### src/rtl/mio_arb_pkg.sv
// Shared types and constants for the MIO arbiter: FSM state encoding,
// grant encoding and the default memory read latency.
package mio_arb_pkg;

    localparam int MEM_LATENCY_DEF = 1;   // read data valid this many cycles after mem_en
    localparam int CNT_W           = 4;   // wide enough for latencies 1..15
    localparam int STATE_W         = 2;

    typedef enum logic [STATE_W-1:0] {
        S_IDLE   = 2'd0,
        S_ACCESS = 2'd1,
        S_WAIT   = 2'd2,
        S_DONE   = 2'd3
    } state_e;

    typedef enum logic {
        GRANT_CPU = 1'b0,
        GRANT_DEV = 1'b1
    } grant_e;

endpackage

### src/rtl/mio_arb_if.sv
// Bus bundle between the two requesters (CPU and device), the shared memory
// and the arbiter. The arbiter uses the slave modport; the environment
// (requesters plus memory) uses the master modport.
interface mio_arb_if;
    import mio_arb_pkg::*;

    // CPU side
    logic               cpu_req;
    logic               cpu_we;
    logic [31:0]        cpu_addr;
    logic [31:0]        cpu_wdata;
    logic               MIO_ready;
    logic [31:0]        cpu_rdata;

    // Device (DMA/IO) side
    logic               dev_req;
    logic               dev_we;
    logic [31:0]        dev_addr;
    logic [31:0]        dev_wdata;
    logic               dev_ack;
    logic [31:0]        dev_rdata;

    // Memory side
    logic               mem_en;
    logic               mem_we;
    logic [31:0]        mem_addr;
    logic [31:0]        mem_wdata;
    logic [31:0]        mem_rdata;

    // Debug
    logic               grant;
    logic [STATE_W-1:0] state_out;

    modport slave (
        input  cpu_req, cpu_we, cpu_addr, cpu_wdata,
        input  dev_req, dev_we, dev_addr, dev_wdata,
        input  mem_rdata,
        output MIO_ready, cpu_rdata, dev_ack, dev_rdata,
        output mem_en, mem_we, mem_addr, mem_wdata,
        output grant, state_out
    );

    modport master (
        output cpu_req, cpu_we, cpu_addr, cpu_wdata,
        output dev_req, dev_we, dev_addr, dev_wdata,
        output mem_rdata,
        input  MIO_ready, cpu_rdata, dev_ack, dev_rdata,
        input  mem_en, mem_we, mem_addr, mem_wdata,
        input  grant, state_out
    );

endinterface

### src/rtl/mio_arb_pick.sv
// Winner selection between the CPU and device requests. A lone request wins
// outright; a tie goes to whichever requester did not win last time. Tying
// last_winner to GRANT_DEV turns this into fixed CPU priority.
module mio_arb_pick
    import mio_arb_pkg::*;
(
    input  logic   cpu_req,
    input  logic   dev_req,
    input  grant_e last_winner,
    output grant_e winner,
    output logic   valid
);

    // NOTE: every output gets a default before the branches, so no path leaves it unassigned and no latch is inferred.
    // Resolve the winner from the two requests and the tie-break history.
    always_comb begin
        valid  = cpu_req | dev_req;
        winner = GRANT_CPU;
        if (cpu_req && dev_req) begin
            winner = (last_winner == GRANT_DEV) ? GRANT_CPU : GRANT_DEV;
        end else if (dev_req) begin
            winner = GRANT_DEV;
        end
    end

endmodule

### src/rtl/mio_arbiter.sv
// Two-master arbiter in front of a single fixed-latency memory. One
// transaction at a time runs IDLE -> ACCESS -> WAIT (MEM_LATENCY cycles) ->
// DONE -> IDLE; DONE pulses MIO_ready or dev_ack with the captured read data.
// Build option: define MIO_ARB_ROUND_ROBIN_EN to alternate simultaneous
// requests; otherwise the CPU always wins a tie and no history is kept.
module mio_arbiter
    import mio_arb_pkg::*;
#(
    parameter int MEM_LATENCY = MEM_LATENCY_DEF   // legal range 1..15
) (
    input  logic      clk,
    input  logic      rst,
    mio_arb_if.slave  bus
);

    state_e           state;
    state_e           state_nxt;
    grant_e           grant_r;
    grant_e           last_winner;
    grant_e           pick_winner;
    logic             pick_valid;
    logic             start;
    logic             we_r;
    logic [31:0]      addr_r;
    logic [31:0]      wdata_r;
    logic [31:0]      rdata_r;
    logic [CNT_W-1:0] cnt;

    assign start = (state == S_IDLE) && pick_valid;

    mio_arb_pick u_pick (
        .cpu_req     (bus.cpu_req),
        .dev_req     (bus.dev_req),
        .last_winner (last_winner),
        .winner      (pick_winner),
        .valid       (pick_valid)
    );

`ifdef MIO_ARB_ROUND_ROBIN_EN
    // Remember who won the most recent arbitration; reset favours the CPU first.
    always_ff @(posedge clk) begin
        if (rst) begin
            last_winner <= GRANT_DEV;
        end else if (start) begin
            last_winner <= pick_winner;
        end
    end
`else
    // Fixed priority: pretending the device always won last makes the CPU win ties.
    assign last_winner = GRANT_DEV;
`endif

    // NOTE: state uses non-blocking assignments so all flops see pre-edge values; rst is synchronous and only acts on the edge.
    // State register.
    always_ff @(posedge clk) begin
        if (rst) begin
            state <= S_IDLE;
        end else begin
            state <= state_nxt;
        end
    end

    // Next-state logic and decoded outputs.
    always_comb begin
        state_nxt     = state;
        bus.mem_en    = 1'b0;
        bus.mem_we    = 1'b0;
        bus.MIO_ready = 1'b0;
        bus.dev_ack   = 1'b0;
        bus.cpu_rdata = '0;
        bus.dev_rdata = '0;

        case (state)
            S_IDLE: begin
                if (pick_valid) state_nxt = S_ACCESS;
            end
            S_ACCESS: begin
                bus.mem_en = 1'b1;
                bus.mem_we = we_r;
                state_nxt  = S_WAIT;
            end
            S_WAIT: begin
                if (cnt <= CNT_W'(1)) state_nxt = S_DONE;
            end
            S_DONE: begin
                if (grant_r == GRANT_CPU) begin
                    bus.MIO_ready = 1'b1;
                    bus.cpu_rdata = rdata_r;
                end else begin
                    bus.dev_ack   = 1'b1;
                    bus.dev_rdata = rdata_r;
                end
                state_nxt = S_IDLE;
            end
            default: state_nxt = S_IDLE;
        endcase
    end

    // Capture the winner's request on start, run the latency counter, grab read data.
    always_ff @(posedge clk) begin
        if (rst) begin
            grant_r <= GRANT_CPU;
            we_r    <= 1'b0;
            addr_r  <= '0;
            wdata_r <= '0;
            rdata_r <= '0;
            cnt     <= '0;
        end else begin
            if (start) begin
                grant_r <= pick_winner;
                if (pick_winner == GRANT_DEV) begin
                    we_r    <= bus.dev_we;
                    addr_r  <= bus.dev_addr;
                    wdata_r <= bus.dev_wdata;
                end else begin
                    we_r    <= bus.cpu_we;
                    addr_r  <= bus.cpu_addr;
                    wdata_r <= bus.cpu_wdata;
                end
            end
            if (state == S_ACCESS) begin
                cnt <= CNT_W'(MEM_LATENCY);
            end
            if (state == S_WAIT) begin
                cnt <= cnt - CNT_W'(1);
                if (cnt <= CNT_W'(1)) rdata_r <= bus.mem_rdata;
            end
        end
    end

    assign bus.mem_addr  = addr_r;
    assign bus.mem_wdata = wdata_r;
    assign bus.grant     = grant_r;
    assign bus.state_out = state;

endmodule
### src/flat_wrapper.sv
// flat-port wrapper written by rule: the top's interface ports become plain ports
module mio_arbiter_flat import mio_arb_pkg::*;
#(
    parameter int MEM_LATENCY = MEM_LATENCY_DEF                       
)
  (clk, rst, bus_cpu_req, bus_cpu_we, bus_cpu_addr, bus_cpu_wdata, bus_dev_req, bus_dev_we, bus_dev_addr, bus_dev_wdata, bus_mem_rdata, bus_MIO_ready, bus_cpu_rdata, bus_dev_ack, bus_dev_rdata, bus_mem_en, bus_mem_we, bus_mem_addr, bus_mem_wdata, bus_grant, bus_state_out);
  mio_arb_if bus_i ();
  input  logic clk;
  input  logic rst;
  input wire logic [$bits(bus_i.cpu_req)-1:0] bus_cpu_req;
  input wire logic [$bits(bus_i.cpu_we)-1:0] bus_cpu_we;
  input wire logic [$bits(bus_i.cpu_addr)-1:0] bus_cpu_addr;
  input wire logic [$bits(bus_i.cpu_wdata)-1:0] bus_cpu_wdata;
  input wire logic [$bits(bus_i.dev_req)-1:0] bus_dev_req;
  input wire logic [$bits(bus_i.dev_we)-1:0] bus_dev_we;
  input wire logic [$bits(bus_i.dev_addr)-1:0] bus_dev_addr;
  input wire logic [$bits(bus_i.dev_wdata)-1:0] bus_dev_wdata;
  input wire logic [$bits(bus_i.mem_rdata)-1:0] bus_mem_rdata;
  output wire logic [$bits(bus_i.MIO_ready)-1:0] bus_MIO_ready;
  output wire logic [$bits(bus_i.cpu_rdata)-1:0] bus_cpu_rdata;
  output wire logic [$bits(bus_i.dev_ack)-1:0] bus_dev_ack;
  output wire logic [$bits(bus_i.dev_rdata)-1:0] bus_dev_rdata;
  output wire logic [$bits(bus_i.mem_en)-1:0] bus_mem_en;
  output wire logic [$bits(bus_i.mem_we)-1:0] bus_mem_we;
  output wire logic [$bits(bus_i.mem_addr)-1:0] bus_mem_addr;
  output wire logic [$bits(bus_i.mem_wdata)-1:0] bus_mem_wdata;
  output wire logic [$bits(bus_i.grant)-1:0] bus_grant;
  output wire logic [$bits(bus_i.state_out)-1:0] bus_state_out;
  assign bus_i.cpu_req = bus_cpu_req;
  assign bus_i.cpu_we = bus_cpu_we;
  assign bus_i.cpu_addr = bus_cpu_addr;
  assign bus_i.cpu_wdata = bus_cpu_wdata;
  assign bus_i.dev_req = bus_dev_req;
  assign bus_i.dev_we = bus_dev_we;
  assign bus_i.dev_addr = bus_dev_addr;
  assign bus_i.dev_wdata = bus_dev_wdata;
  assign bus_i.mem_rdata = bus_mem_rdata;
  assign bus_MIO_ready = bus_i.MIO_ready;
  assign bus_cpu_rdata = bus_i.cpu_rdata;
  assign bus_dev_ack = bus_i.dev_ack;
  assign bus_dev_rdata = bus_i.dev_rdata;
  assign bus_mem_en = bus_i.mem_en;
  assign bus_mem_we = bus_i.mem_we;
  assign bus_mem_addr = bus_i.mem_addr;
  assign bus_mem_wdata = bus_i.mem_wdata;
  assign bus_grant = bus_i.grant;
  assign bus_state_out = bus_i.state_out;
  mio_arbiter #(.MEM_LATENCY(MEM_LATENCY)) u_core (.clk(clk), .rst(rst), .bus(bus_i));
endmodule
### config.mk
export PLATFORM = ihp-sg13g2
export DESIGN_NAME = mio_arbiter_flat
export DESIGN_NICKNAME = d
export VERILOG_FILES = /design/src/rtl/mio_arb_pkg.sv /design/src/rtl/mio_arb_if.sv /design/src/rtl/mio_arb_pick.sv /design/src/rtl/mio_arbiter.sv /design/src/flat_wrapper.sv
export SDC_FILE = /design/constraint.sdc
export NUM_CORES = 1
export LEC_CHECK = 0
export BUFFER_PORTS_ARGS = -buffer_cell sg13g2_buf_2
export CORE_MARGIN = 22
export CORE_UTILIZATION = 51
export DETAILED_ROUTE_END_ITERATION = 10
export PLACE_DENSITY = 0.83
export SLEW_MARGIN = 20
export SYNTH_ARGS = -nofsm -noshare
export SYNTH_HDL_FRONTEND = slang
export SYNTH_HIERARCHICAL = 1
export SYNTH_SLANG_ARGS = --single-unit
export TNS_END_PERCENT = 1
### constraint.sdc
create_clock -name clk -period 1.21 [get_ports clk]
set_input_delay 0 -clock clk [delete_from_list [all_inputs] [get_ports clk]]
set_output_delay 0 -clock clk [all_outputs]
set_load 0.02 [all_outputs]
### Word level (Yosys, flattened, before mapping)

Cells that the tools add are included.

| word-level totals | value |
|---|---|
| register bits after elaboration | 104 |
| input port bits | 166 |
| output and inout bits | 135 |
| word-level logic and storage cells | 41 |

| cells by class | value |
|---|---|
| add/sub/neg operators | 1 |
| magnitude comparators | 1 |
| equality and inequality tests | 5 |
| mux-type cells | 20 |
| bitwise logic cells | 1 |
| reductions and logical operators | 6 |

Operators by type and width:

| cell | count |
|---|---|
| $mux 32 | 6 |
| $mux 1 | 9 |
| $mux 4 | 2 |
| $pmux 2 s4 | 1 |
| $eq 2x2->1 const B | 2 |
| $le 4x1->1 const B | 1 |
| $mux 2 | 2 |
| $reduce_and 2->1 | 2 |
| $sub 4x1->4 const B | 1 |
| $eq 2x1->1 const B | 1 |
| $logic_and 1x1->1 | 2 |
| $logic_not 2->1 | 1 |
| $ne 2x1->1 const B | 1 |
| $ne 2x2->1 const B | 1 |
| $reduce_bool 2->1 | 1 |
| $or 1x1->1 | 1 |

### Longest topological paths before layout

Gate-level depths: netlist of the first run.

| depth | value |
|---|---|
| depth in word-level cells | 3 |
| depth in mapped cells | 8 |
| mapped depth without buffers | 5 |

### Hierarchy

The synthesis of the first run kept the hierarchy.

Modules (own cells, without submodules):

| module | times used | cells each | area each (um2) | sequential area each (um2) |
|---|---|---|---|---|
| mio_arbiter | 1 | 638 | 12201.8 | 5094.8 |
| mio_arb_pick | 1 | 3 | 23.6 | 0.0 |

### Least setup slack after synthesis of the first run

No wires, ideal clock.

| timing path | value |
|---|---|
| path kind | register to register |
| start point | register u_core.state[0] (netlist: u_core/bus.state_out[0]) |
| end point | register u_core.wdata_r[15] (netlist: u_core/bus.mem_wdata[15]) |
| library setup time | 0.128 ns |
| arrival time | 0.805 ns |
| data required time | 1.082 ns |
| path slack | 0.276 ns |
| cell stages (with the launch flop) | 8 |
| buffers on the path | 4 |
| period minus slack after synthesis | 0.934 ns |
| cells stage by stage | dfrbpq_1 > buf_16 > nor2_2 > buf_8 > buf_16 > buf_16 > a21oi_1 > nor3_2 |

| on the way | value |
|---|---|
| cells in the longest elaborated chain, start to end | 2 |

RTL lines:

| item | line | source |
|---|---|---|
| start: declaration | mio_arbiter.sv:16 | `state_e state;` |
| start signal: assignment | mio_arbiter.sv:59 | `state <= state_nxt;` |
| $logic_not 2->1 | mio_arbiter.sv:29 | `assign start = (state == S_IDLE) && pick_valid;` |
| $logic_and 1x1->1 | mio_arbiter.sv:29 |  |
| end signal: assignment | mio_arbiter.sv:114 | `wdata_r <= bus.dev_wdata;` |
| end signal: assignment | mio_arbiter.sv:118 | `wdata_r <= bus.cpu_wdata;` |
| end: declaration | mio_arbiter.sv:25 | `logic [31:0] wdata_r;` |

No other way between the ends.
A chain may end at the register's enable or synchronous reset.

### Final worst setup path of the first run

| timing path | value |
|---|---|
| start point | register u_core.state[1] (netlist: u_core/bus.state_out[1]) |
| end point | output port bus_dev_rdata[15] |

| on the way | value |
|---|---|
| cells in the longest elaborated chain, start to end | 2 |

RTL lines:

| item | line | source |
|---|---|---|
| $eq 2x2->1 | mio_arbiter.sv:73 | `case (state)` |
| $mux 32 | mio_arbiter.sv:73 |  |
| end: declaration | flat_wrapper.sv:22 | `output wire logic [$bits(bus_i.dev_rdata)-1:0] bus_dev_rdata;` |

No other way between the ends.

==> results of run 1 <==
synthesized netlist by cell type, types with 4 or more instances:
cell type	number
a21oi_1	67
and2_1	66
buf_1	15
buf_16	12
buf_2	4
buf_4	20
buf_8	18
dfrbpq_1	104
mux2_1	98
nand2_1	4
nand3_1	4
nor2_1	4
nor2b_1	70
nor3_1	54
nor3_2	78
or2_1	4
repair_timing:
action | 4_1_cts | 5_1_grt
hold endpoints to repair | 63 | 1
setup buffers | 1 | 6
endpoints found under the setup margin | 65 | 65
pin swaps | 2 | 3
resized for setup | 9 | 24
hold buffers | 87 | 1
cells by family after synthesis:
group	Yosys count	synth area share
buffers and inverters	71	0.1159
and+or+nand+nor	292	0.2634
other	1	0.0005936
xor gates and xnor gates	1	0.001187
DFF	104	0.4167
AOI/OAI and AO/OA	74	0.05669
muxes	98	0.1454
critical path, delay by kind of cell, from the launching register on:
family | cells | cell delay, ns
AND/OR/NAND/NOR | 2 | 0.33
flip-flops | 1 | 0.21
buffers and inverters | 3 | 0.35
routing by layer:
metal / vias to the layer above / track usage / part of all wire
Metal1: 3322 / - / -
Metal5: - / 0 / 0.0011
Metal2: 3255 / 0.3165 / 0.56
Metal3: 290 / 0.1622 / 0.39
Metal4: 13 / 0.007235 / 0.052
registers in the layout, summed over array words and instances (netlist names):
name / cells
u_core/cnt: 4
u_core/bus.mem_wdata: 32
u_core/rdata_r: 32
u_core/bus.grant: 1
u_core/bus.state_out: 2
u_core/we_r: 1
u_core/bus.mem_addr: 32
worst max path at each step:
stage / endpoint / startpoint / cells after the start / slack (ns)
floorplan: u_core/bus.mem_wdata[15] / u_core/bus.state_out[0] / 7 / 0.28
detailed placement: u_core/bus.mem_wdata[19] / u_core/bus.state_out[1] / 6 / 0.09
finish: bus_dev_rdata[15] / u_core/bus.state_out[1] / 5 / 0.03
CTS: bus_dev_rdata[25] / u_core/bus.state_out[1] / 5 / -0.01
global route: bus_dev_rdata[15] / u_core/bus.state_out[0] / 5 / -0.05
global placement: u_core/bus.mem_addr[4] / bus_dev_req / 8 / 0.14
cell type report:
cell class | instances | area [um^2] | area share
inverter | 2 | 12.70 | 0.0007084
clock buffer | 17 | 749.3 | 0.04180
multi-input combinational | 465 | 5717 | 0.3189
timing repair buffer | 505 | 5545 | 0.3093
sequential | 104 | 5098 | 0.2844
clock inverter | 8 | 43.55 | 0.002429
tie | 105 | 762.0 | 0.04251
metrics by stage:
step / setup slack (ns) / std cells / power [mW] / area (um^2)
2_1_floorplan: 0.2765 / 745 / 7.228 / 12980
3_3_place_gp: 0.1392 / 1085 / 7.665 / 15400
3_5_place_dp: 0.09135 / 1086 / 7.721 / 15410
4_1_cts: -0.01096 / 1199 / 10.97 / 17670
5_1_grt: -0.04644 / 1206 / 11.46 / 17930
6_report: 0.02530 / 1206 / 11.10 / 17930
power groups by stage:
stage               Sequential, mW  Combinational (mW)  Clock (mW)
floorplan                     5.59                1.63           0
global placement              5.44                2.22           0
detailed placement            5.45                2.27           0
CTS                           5.42                2.49        3.06
global route                  5.46                2.80        3.20
finish                        5.43                2.63        3.04
==> run metrics, run 1 <==
most frequent cells in the layout buf_2, tiehi, dfrbpq_1; Slew Limit Fails 0; slowest CP cell and3_2; GRT overflow 0; routed via count 6880; Reg power frac 0.489; Clk Latency, worst-skew pair 0.30 ns; Metal3 Wirelength 14450 um; Syn-to-layout area delta 46.65%; CTS Buffer Depth 2; CP cell instances buf_2, and3_2, buf_4, and2_1, buf_2; top cells by area, synth dfrbpq_1, mux2_1, nor3_2, nor2b_1, a21oi_1; Netlist Area Pre-Place 0.01223 mm^2; global-route wire length before repair 51330 um; # nets final 1366; share of cells above drive strength 1 0.3748; Routed Antenna Nets 0; Die ar. 0.03953 mm^2; ANT cells 0; Starting Density 0.5231; vias in the first global route 6725; dpl hpwl 25300 um; Tcrit/Tclk final 0.9791; number of clock sinks 104; Die H 198.8 um; cell taking the most area after synthesis dfrbpq_1; FP Rows 40; WHS Endpoint u_core/bus.mem_wdata[23]; outcome finished, violations left; total CTS buffers 17; Comb pwr share 0.237; routed len/inst 30.74 um; maximum fanout along the worst path 7; max cap viols 0; Die X 198.8 um; Avg Synthesized Cell Area 19.07 um^2; # setup viols final 0; WL Metal2 20650 um; Clock Skews 0.006799 ns; post-synthesis sequential area ratio 0.4167; minimum clock period after layout 1.185 ns; cell-internal power 8.534 mW; switching pwr 2.568 mW; CTS tree built; DR DRC count 0; Max stage delay on crit path 0.22 ns; register bit total from synthesis 104; fin util 0.7672; FMAX 0.8441 GHz; HP Start bus_cpu_wdata[23]; startpoint class of the critical path flip-flop; Worst IR Drop VDD 6.454 mV; core box area 0.02337 mm^2; Cells after Synth 641; Slew HR 0.8897; Tapcells 0; clock slew at reported path FFs 0.03 ns; YS warnings 5; sw frac 0.2313; Reg2Reg Setup Slack 0.07 ns; Vias/cell 5.705; root buf cell buf_8; failing checks max-fanout violations; All-Layer GR Usage 0.1168; hold slack 0.01967 ns; reg2reg end u_core/bus.mem_addr[15]; initial antenna violation count 0; Yosys top cell area share 0.4167; First-pass DRT Iterations 6; crit path kind reg2out; power per cell area 619.3 mW/mm^2; H-Tree Depth 4; Hold Path Depth 4; P_leak 526.9 nW; initial DRC count 641; largest net degree at the start of global routing 17; Metal4 WL 1938 um; reg2reg path depth 8; Most common cell on crit path buf_2; commonest non-fill, non-tap cell in the layout buf_2; Primary FF master, synth dfrbpq_1; Final Hold Viols 0; IO buf count 300; worst r2r src u_core/bus.state_out[0]; WL final 37080 um; Worst Tran Pin Value 0.2765 ns; Clock power frac 0.274; setup TNS 0 ns; crit end category output port; RSZ-0062 raised after global routing true; I/O pins 301; max-fanout violation count 1; CP Data Arrival Time 1.18 ns; worst min path class in2reg; final RePlAce weighted congestion 0.6216; Netlist cell types 29; Req. time, crit path 1.21 ns; layout filler cell count 878
No activity file was read; power rests on OpenSTA's default activity.
==> run 2, diff against run 1 <==
ABC_AREA = 1   (was not set)
CORE_UTILIZATION = 49   (was 51)
PLACE_DENSITY = 0.82   (was 0.83)
==> run metrics, run 2 <==
Post-Place Cell Area 0.01466 mm^2 (was 0.01541 mm^2); # nets final 1637 (was 1366); max-fanout violation count 1 (unchanged); All-Layer GR Usage 0.1404 (was 0.1168); Metal3 Wirelength 16030 um (was 14450 um); CP Data Arrival Time 1.17 ns (was 1.18 ns); global-route wire length before repair 57060 um (was 51330 um); number of clock sinks 104 (unchanged); routed len/inst 27.18 um (was 30.74 um); CTS Buffer Depth 2 (unchanged); Avg Synthesized Cell Area 12.55 um^2 (was 19.07 um^2); Routed Antenna Nets 0 (unchanged); post-synthesis compound-gate area fraction 0.1157 (was 0.05669); dpl hpwl 25030 um (was 25300 um); largest net degree at the start of global routing 17 (unchanged); Clock Skews 0.003724 ns (was 0.006799 ns); worst min path class in2reg (unchanged); Metal4 WL 3997 um (was 1938 um); Vias/cell 5.452 (was 5.705); post-synthesis xor/xnor area fraction 0 (was 0.001187); Primary FF master, synth dfrbpq_1 (unchanged); cell taking the most area after synthesis dfrbpq_1 (unchanged); minimum clock period after layout 1.167 ns (was 1.185 ns); Cells after Synth 853 (was 641); GRT overflow 0 (unchanged); post-synthesis mux area share 0 (was 0.1454); YS warnings 5 (unchanged); final RePlAce weighted congestion 0.6251 (was 0.6216); Yosys top cell area share 0.4758 (was 0.4167); Worst IR Drop VDD 14.94 mV (was 6.454 mV); Clk Latency, worst-skew pair 0.29 ns (was 0.30 ns); commonest non-fill, non-tap cell in the layout buf_2 (unchanged); vias in the first global route 7607 (was 6725); maximum fanout along the worst path 8 (was 7); crit end category output port (unchanged); Overall Power 10.71 mW (was 11.10 mW); outcome finished, violations left (unchanged); fin util 0.8507 (was 0.7672); crit path kind reg2out (unchanged); startpoint class of the critical path flip-flop (unchanged); First-pass DRT Iterations 5 (was 6); hold slack 0.01837 ns (was 0.01967 ns); H-Tree Depth 4 (unchanged); max cap viols 0 (unchanged); FP Rows 38 (was 40); Final WS setup 0.04299 ns (was 0.02530 ns); top-count cell post-synth nand2_1 (was dfrbpq_1); most frequent cells in the layout buf_2, nand2_1, dlygate4sd3_1 (was buf_2, tiehi, dfrbpq_1); Netlist Area Pre-Place 0.01071 mm^2 (was 0.01223 mm^2); Slew HR 0.9037 (was 0.8897); Tapcells 0 (unchanged); Worst Tran Pin Value 0.2416 ns (was 0.2765 ns); Req. time, crit path 1.21 ns (about the same); Slew Limit Fails 0 (unchanged); Hold Path Depth 5 (was 4); total CTS buffers 17 (unchanged); Design Area, Final 0.01801 mm^2 (was 0.01793 mm^2); failing checks max-fanout violations (unchanged); IO buf count 300 (unchanged); RSZ-0062 raised after global routing true (unchanged); DR DRC count 0 (unchanged); Simple-Gate Fraction of Synth Area 0.2962 (was 0.2634); ANT cells 0 (unchanged); synth cell count leaders nand2_1, inv_1, dfrbpq_1, nor2_1, a21oi_1 (was dfrbpq_1, mux2_1, nor3_2, nor2b_1, a21oi_1); top cells by area, synth dfrbpq_1, nand2_1, inv_1, a21oi_1, o21ai_1 (was dfrbpq_1, mux2_1, nor3_2, nor2b_1, a21oi_1); Final Non-Filler Cells 1477 (was 1206); Die H 191.8 um (was 198.8 um); DP Worst Slack -0.008984 ns (was 0.09135 ns); power per cell area 594.9 mW/mm^2 (was 619.3 mW/mm^2); reg2reg path depth 7 (was 8); CTS tree built (unchanged); Starting Density 0.5059 (was 0.5231); Die X 191.8 um (was 198.8 um); register bit total from synthesis 104 (unchanged); FMAX 0.8569 GHz (was 0.8441 GHz); I/O pins 301 (unchanged); initial DRC count 631 (was 641); # setup viols final 0 (unchanged); WL final 40140 um (was 37080 um); root buf cell buf_8 (unchanged); Netlist cell types 20 (was 29); layout filler cell count 730 (was 878); share of cells above drive strength 1 0.2471 (was 0.3748); core box area 0.02117 mm^2 (was 0.02337 mm^2); P_leak 378.9 nW (was 526.9 nW); clock slew at reported path FFs 0.03 ns (about the same); Syn-to-layout area delta 68.15% (was 46.65%); Die ar. 0.03680 mm^2 (was 0.03953 mm^2); setup TNS 0 ns (unchanged); initial antenna violation count 0 (unchanged); Final Hold Viols 0 (unchanged); Post-Place Cells 1300 (was 1086); post-synthesis sequential area ratio 0.4758 (was 0.4167); Tcrit/Tclk final 0.9645 (was 0.9791); largest family of logic cells by synthesized area simple AND/OR/NAND/NOR gates (unchanged); routed via count 8052 (was 6880); WL Metal2 20100 um (was 20650 um)
run 2: cell count changes in the layout (fill, tap and decap cells not counted), sizes merged, moves of 62 or more:
cell / delta
and2: -65
dlygate4sd3: +62
inv: +137
mux2: -98
nand2: +264
nor2: +66
nor3: -129
o21ai: +65
run 2: repair_timing:
action | in CTS | in global routing
pin swaps | 0 | 1
setup buffers | 0 | 2
setup endpoints to repair | 57 | 77
hold buffers | 150 | 0
gates resized for setup | 7 | 22
endpoints found under the hold margin | 93 | 0
run 2: routing by layer:
metal   share of wire  vias to the layer above  global-route usage
Metal1              -                     3804                   -
Metal2           0.50                     3720              0.3713
Metal3           0.40                      523              0.1913
Metal4           0.10                        5             0.02302
Metal5        0.00037                        -                   0
run 2: logic make-up (layout without fill, tap and decap cells):
kind of cell / count (synthesis) / in the layout
compound gates: 136 / 136
buf+inv: 196 / 716
flops: 104 / 104
simple gates: 416 / 416
other cells: 1 / 105
run 2: path summary, 6_finish.rpt:
check                                              from                  endpoint  slack, ns
worst max-delay path            u_core/bus.state_out[1]         bus_cpu_rdata[17]       0.04
worst min-delay path                  bus_cpu_wdata[26]  u_core/bus.mem_wdata[26]       0.02
worst max register to register  u_core/bus.state_out[0]    u_core/bus.mem_addr[4]       0.06
worst min register to register  u_core/bus.mem_wdata[7]   u_core/bus.mem_wdata[7]       0.31
run 2: report_power, final:
group / switching (mW) / total, mW / internal [mW]
Sequential: 0.130 / 5.31 / 5.18
Combinational: 1.25 / 2.33 / 1.08
Clock: 1.08 / 3.08 / 2.00
run 2: worst max-delay path, stage by stage (launching register included):
cell and delay, ns:
dfrbpq_1 0.18, buf_1 0.10, nand2_2 0.08, nor2_2 0.11
inv_4 0.08, buf_2 0.11, nor2_1 0.09, buf_2 0.12
run 2: final cells by class:
cell class	instances	area [um^2]	area share
Multi-Input combinational cell	552	4438	0.2465
Clock inverter	8	43.55	0.002418
Inverter	139	774.7	0.04303
Sequential cell	104	5095	0.2830
Timing Repair Buffer	552	6144	0.3412
Tie cell	105	762.0	0.04232
Clock buffer	17	749.3	0.04162
==> run 3, diff against run 2 <==
RECOVER_POWER = 50   (was not set)
==> run metrics, run 3 (synthesized netlist as in run 2, its figures left out) <==
FP Rows 38 (unchanged); clock slew at reported path FFs 0.03 ns (about the same); Slew Limit Fails 0 (unchanged); CTS Buffer Depth 2 (unchanged); IO buf count 300 (unchanged); Tapcells 0 (unchanged); max cap viols 0 (unchanged); CP delay by family, top buffers and inverters (unchanged); share of cells above drive strength 1 0.2038 (was 0.2471); Die X 191.8 um (unchanged); Slew HR 0.8982 (was 0.9037); Worst Tran Pin Value 0.2552 ns (was 0.2416 ns); Routed Antenna Nets 0 (unchanged); All-Layer GR Usage 0.1404 (unchanged); most frequent cells in the layout nand2_1, buf_2, dlygate4sd3_1 (was buf_2, nand2_1, dlygate4sd3_1); outcome finished, violations left (unchanged); setup TNS 0 ns (unchanged); Multi-input gate area 0.004438 mm^2 (unchanged); Vias/cell 5.457 (was 5.452); CTS tree built (unchanged); Syn-to-layout area delta 67.06% (was 68.15%); Clock Skews 0.004655 ns (was 0.003724 ns); core box area 0.02117 mm^2 (unchanged); vias in the first global route 7607 (unchanged); minimum clock period after layout 1.182 ns (was 1.167 ns); Post-Place Cells 1300 (unchanged); dpl hpwl 25030 um (unchanged); total CTS buffers 17 (unchanged); FMAX 0.8457 GHz (was 0.8569 GHz); startpoint class of the critical path primary input (was flip-flop); global-route wire length before repair 57060 um (unchanged); CP cell instances buf_2, inv_4, a21oi_2, buf_8, buf_8, buf_8, nand2_1, o21ai_1, dlygate4sd3_1, nand2_1, a21oi_1 (was buf_1, nand2_2, nor2_2, inv_4, buf_2, nor2_1, buf_2); Starting Density 0.5059 (unchanged); failing checks max-fanout violations (unchanged); worst min path class in2reg (unchanged); Final Non-Filler Cells 1477 (unchanged); Max stage delay on crit path 0.41 ns (was 0.18 ns); ANT cells 0 (unchanged); initial antenna violation count 0 (unchanged); Die ar. 0.03680 mm^2 (unchanged); H-Tree Depth 4 (unchanged); slowest CP cell dlygate4sd3_1 (was dfrbpq_1); WP buf/inv 6 (was 4); max-fanout violation count 1 (unchanged); commonest non-fill, non-tap cell in the layout nand2_1 (was buf_2); CP Data Arrival Time 1.35 ns (was 1.17 ns); I/O pins 301 (unchanged); crit end category flip-flop (was output port); Reg2Reg Setup Slack 0.06 ns (about the same); Die H 191.8 um (unchanged); Post-Place Cell Area 0.01466 mm^2 (unchanged); P_leak 375.5 nW (was 378.9 nW); RSZ-0062 raised after global routing true (unchanged); largest net degree at the start of global routing 17 (unchanged); Worst IR Drop VDD 14.96 mV (was 14.94 mV); layout filler cell count 774 (was 730); power per cell area 595.5 mW/mm^2 (was 594.9 mW/mm^2); root buf cell buf_8 (unchanged); final RePlAce weighted congestion 0.6251 (unchanged); Design Area, Final 0.01789 mm^2 (was 0.01801 mm^2); Clk Latency, worst-skew pair 0.29 ns (about the same); hold slack 0.02193 ns (was 0.01837 ns); crit path kind in2reg (was reg2out); WL final 40120 um (was 40140 um); routed len/inst 27.17 um (was 27.18 um); routed via count 8060 (was 8052); Overall Power 10.65 mW (was 10.71 mW); Tcrit/Tclk final 0.9772 (was 0.9645); maximum fanout along the worst path 8 (unchanged); GRT overflow 0 (unchanged); First-pass DRT Iterations 5 (unchanged); FF+latch area 0.005095 mm^2 (unchanged); Req. time, crit path 1.37 ns (was 1.21 ns); number of clock sinks 104 (unchanged); initial DRC count 654 (was 631); Most common cell on crit path buf_8 (was buf_2); Final Hold Viols 0 (unchanged); # nets final 1637 (unchanged); # setup viols final 0 (unchanged); DR DRC count 0 (unchanged)
[run 3: cell types whose count changed in the layout (fill, tap and decap cells not counted)]
cell   delta
buf_2    -64
buf_1    +64
[run 3: final timing paths]
path                            depth (start not counted)                     start                        to
worst max-delay path                                   11               bus_dev_req  u_core/bus.mem_wdata[17]
worst min-delay path                                    5         bus_cpu_wdata[26]  u_core/bus.mem_wdata[26]
worst max register to register                          8   u_core/bus.state_out[0]   u_core/bus.mem_addr[23]
worst min register to register                          2  u_core/bus.mem_wdata[19]  u_core/bus.mem_wdata[19]
[run 3: power by group]
| group | internal, mW | total [mW] | switching [mW] |
|---|---|---|---|
| logic | 1.04 | 2.29 | 1.25 |
| registers | 5.18 | 5.30 | 0.128 |
| clock network | 2.00 | 3.07 | 1.07 |
[run 3: final cells by class]
class                      count  share of cell area
inverter                     139             0.04331
timing repair buffer         552              0.3369
clock inverter                 8            0.002434
tie                          105             0.04260
sequential                   104              0.2848
multi-input combinational    552              0.2481
clock buffer                  17             0.04189
[run 3: what timing repair did]
| item | CTS | global route |
|---|---|---|
| pin swaps | 0 | 1 |
| hold endpoints to repair | 93 | 0 |
| setup buffers | 0 | 2 |
| gates resized for setup | 7 | 22 |
| hold buffers | 150 | 0 |
| endpoints found under the setup margin | 57 | 77 |
[run 3: worst reg2reg max path: stages, from the launching register on]
cell	delay (ns)
dfrbpq_1	0.18
inv_1	0.04
nand3_1	0.15
buf_2	0.17
buf_2	0.14
buf_1	0.11
buf_2	0.13
nand2_1	0.05
a21oi_1	0.06
[run 3: per-layer routing]
metal | wire [um] | GRT usage | up-vias
Metal1 | - | - | 3804
Metal2 | 19760 | 0.3713 | 3729
Metal3 | 16160 | 0.1913 | 527
Metal4 | 4204 | 0.02302 | 0
Metal5 | 0 | 0 | -
[run 3: stage by stage]
step,utilization,setup WS [ns]
4_1_cts,0.8464,-0.02432
6_report,0.8452,0.02754
3_3_place_gp,0.6918,0.1393
3_5_place_dp,0.6924,-0.008984
5_1_grt,0.8452,-0.02666
2_1_floorplan,-,0.2529
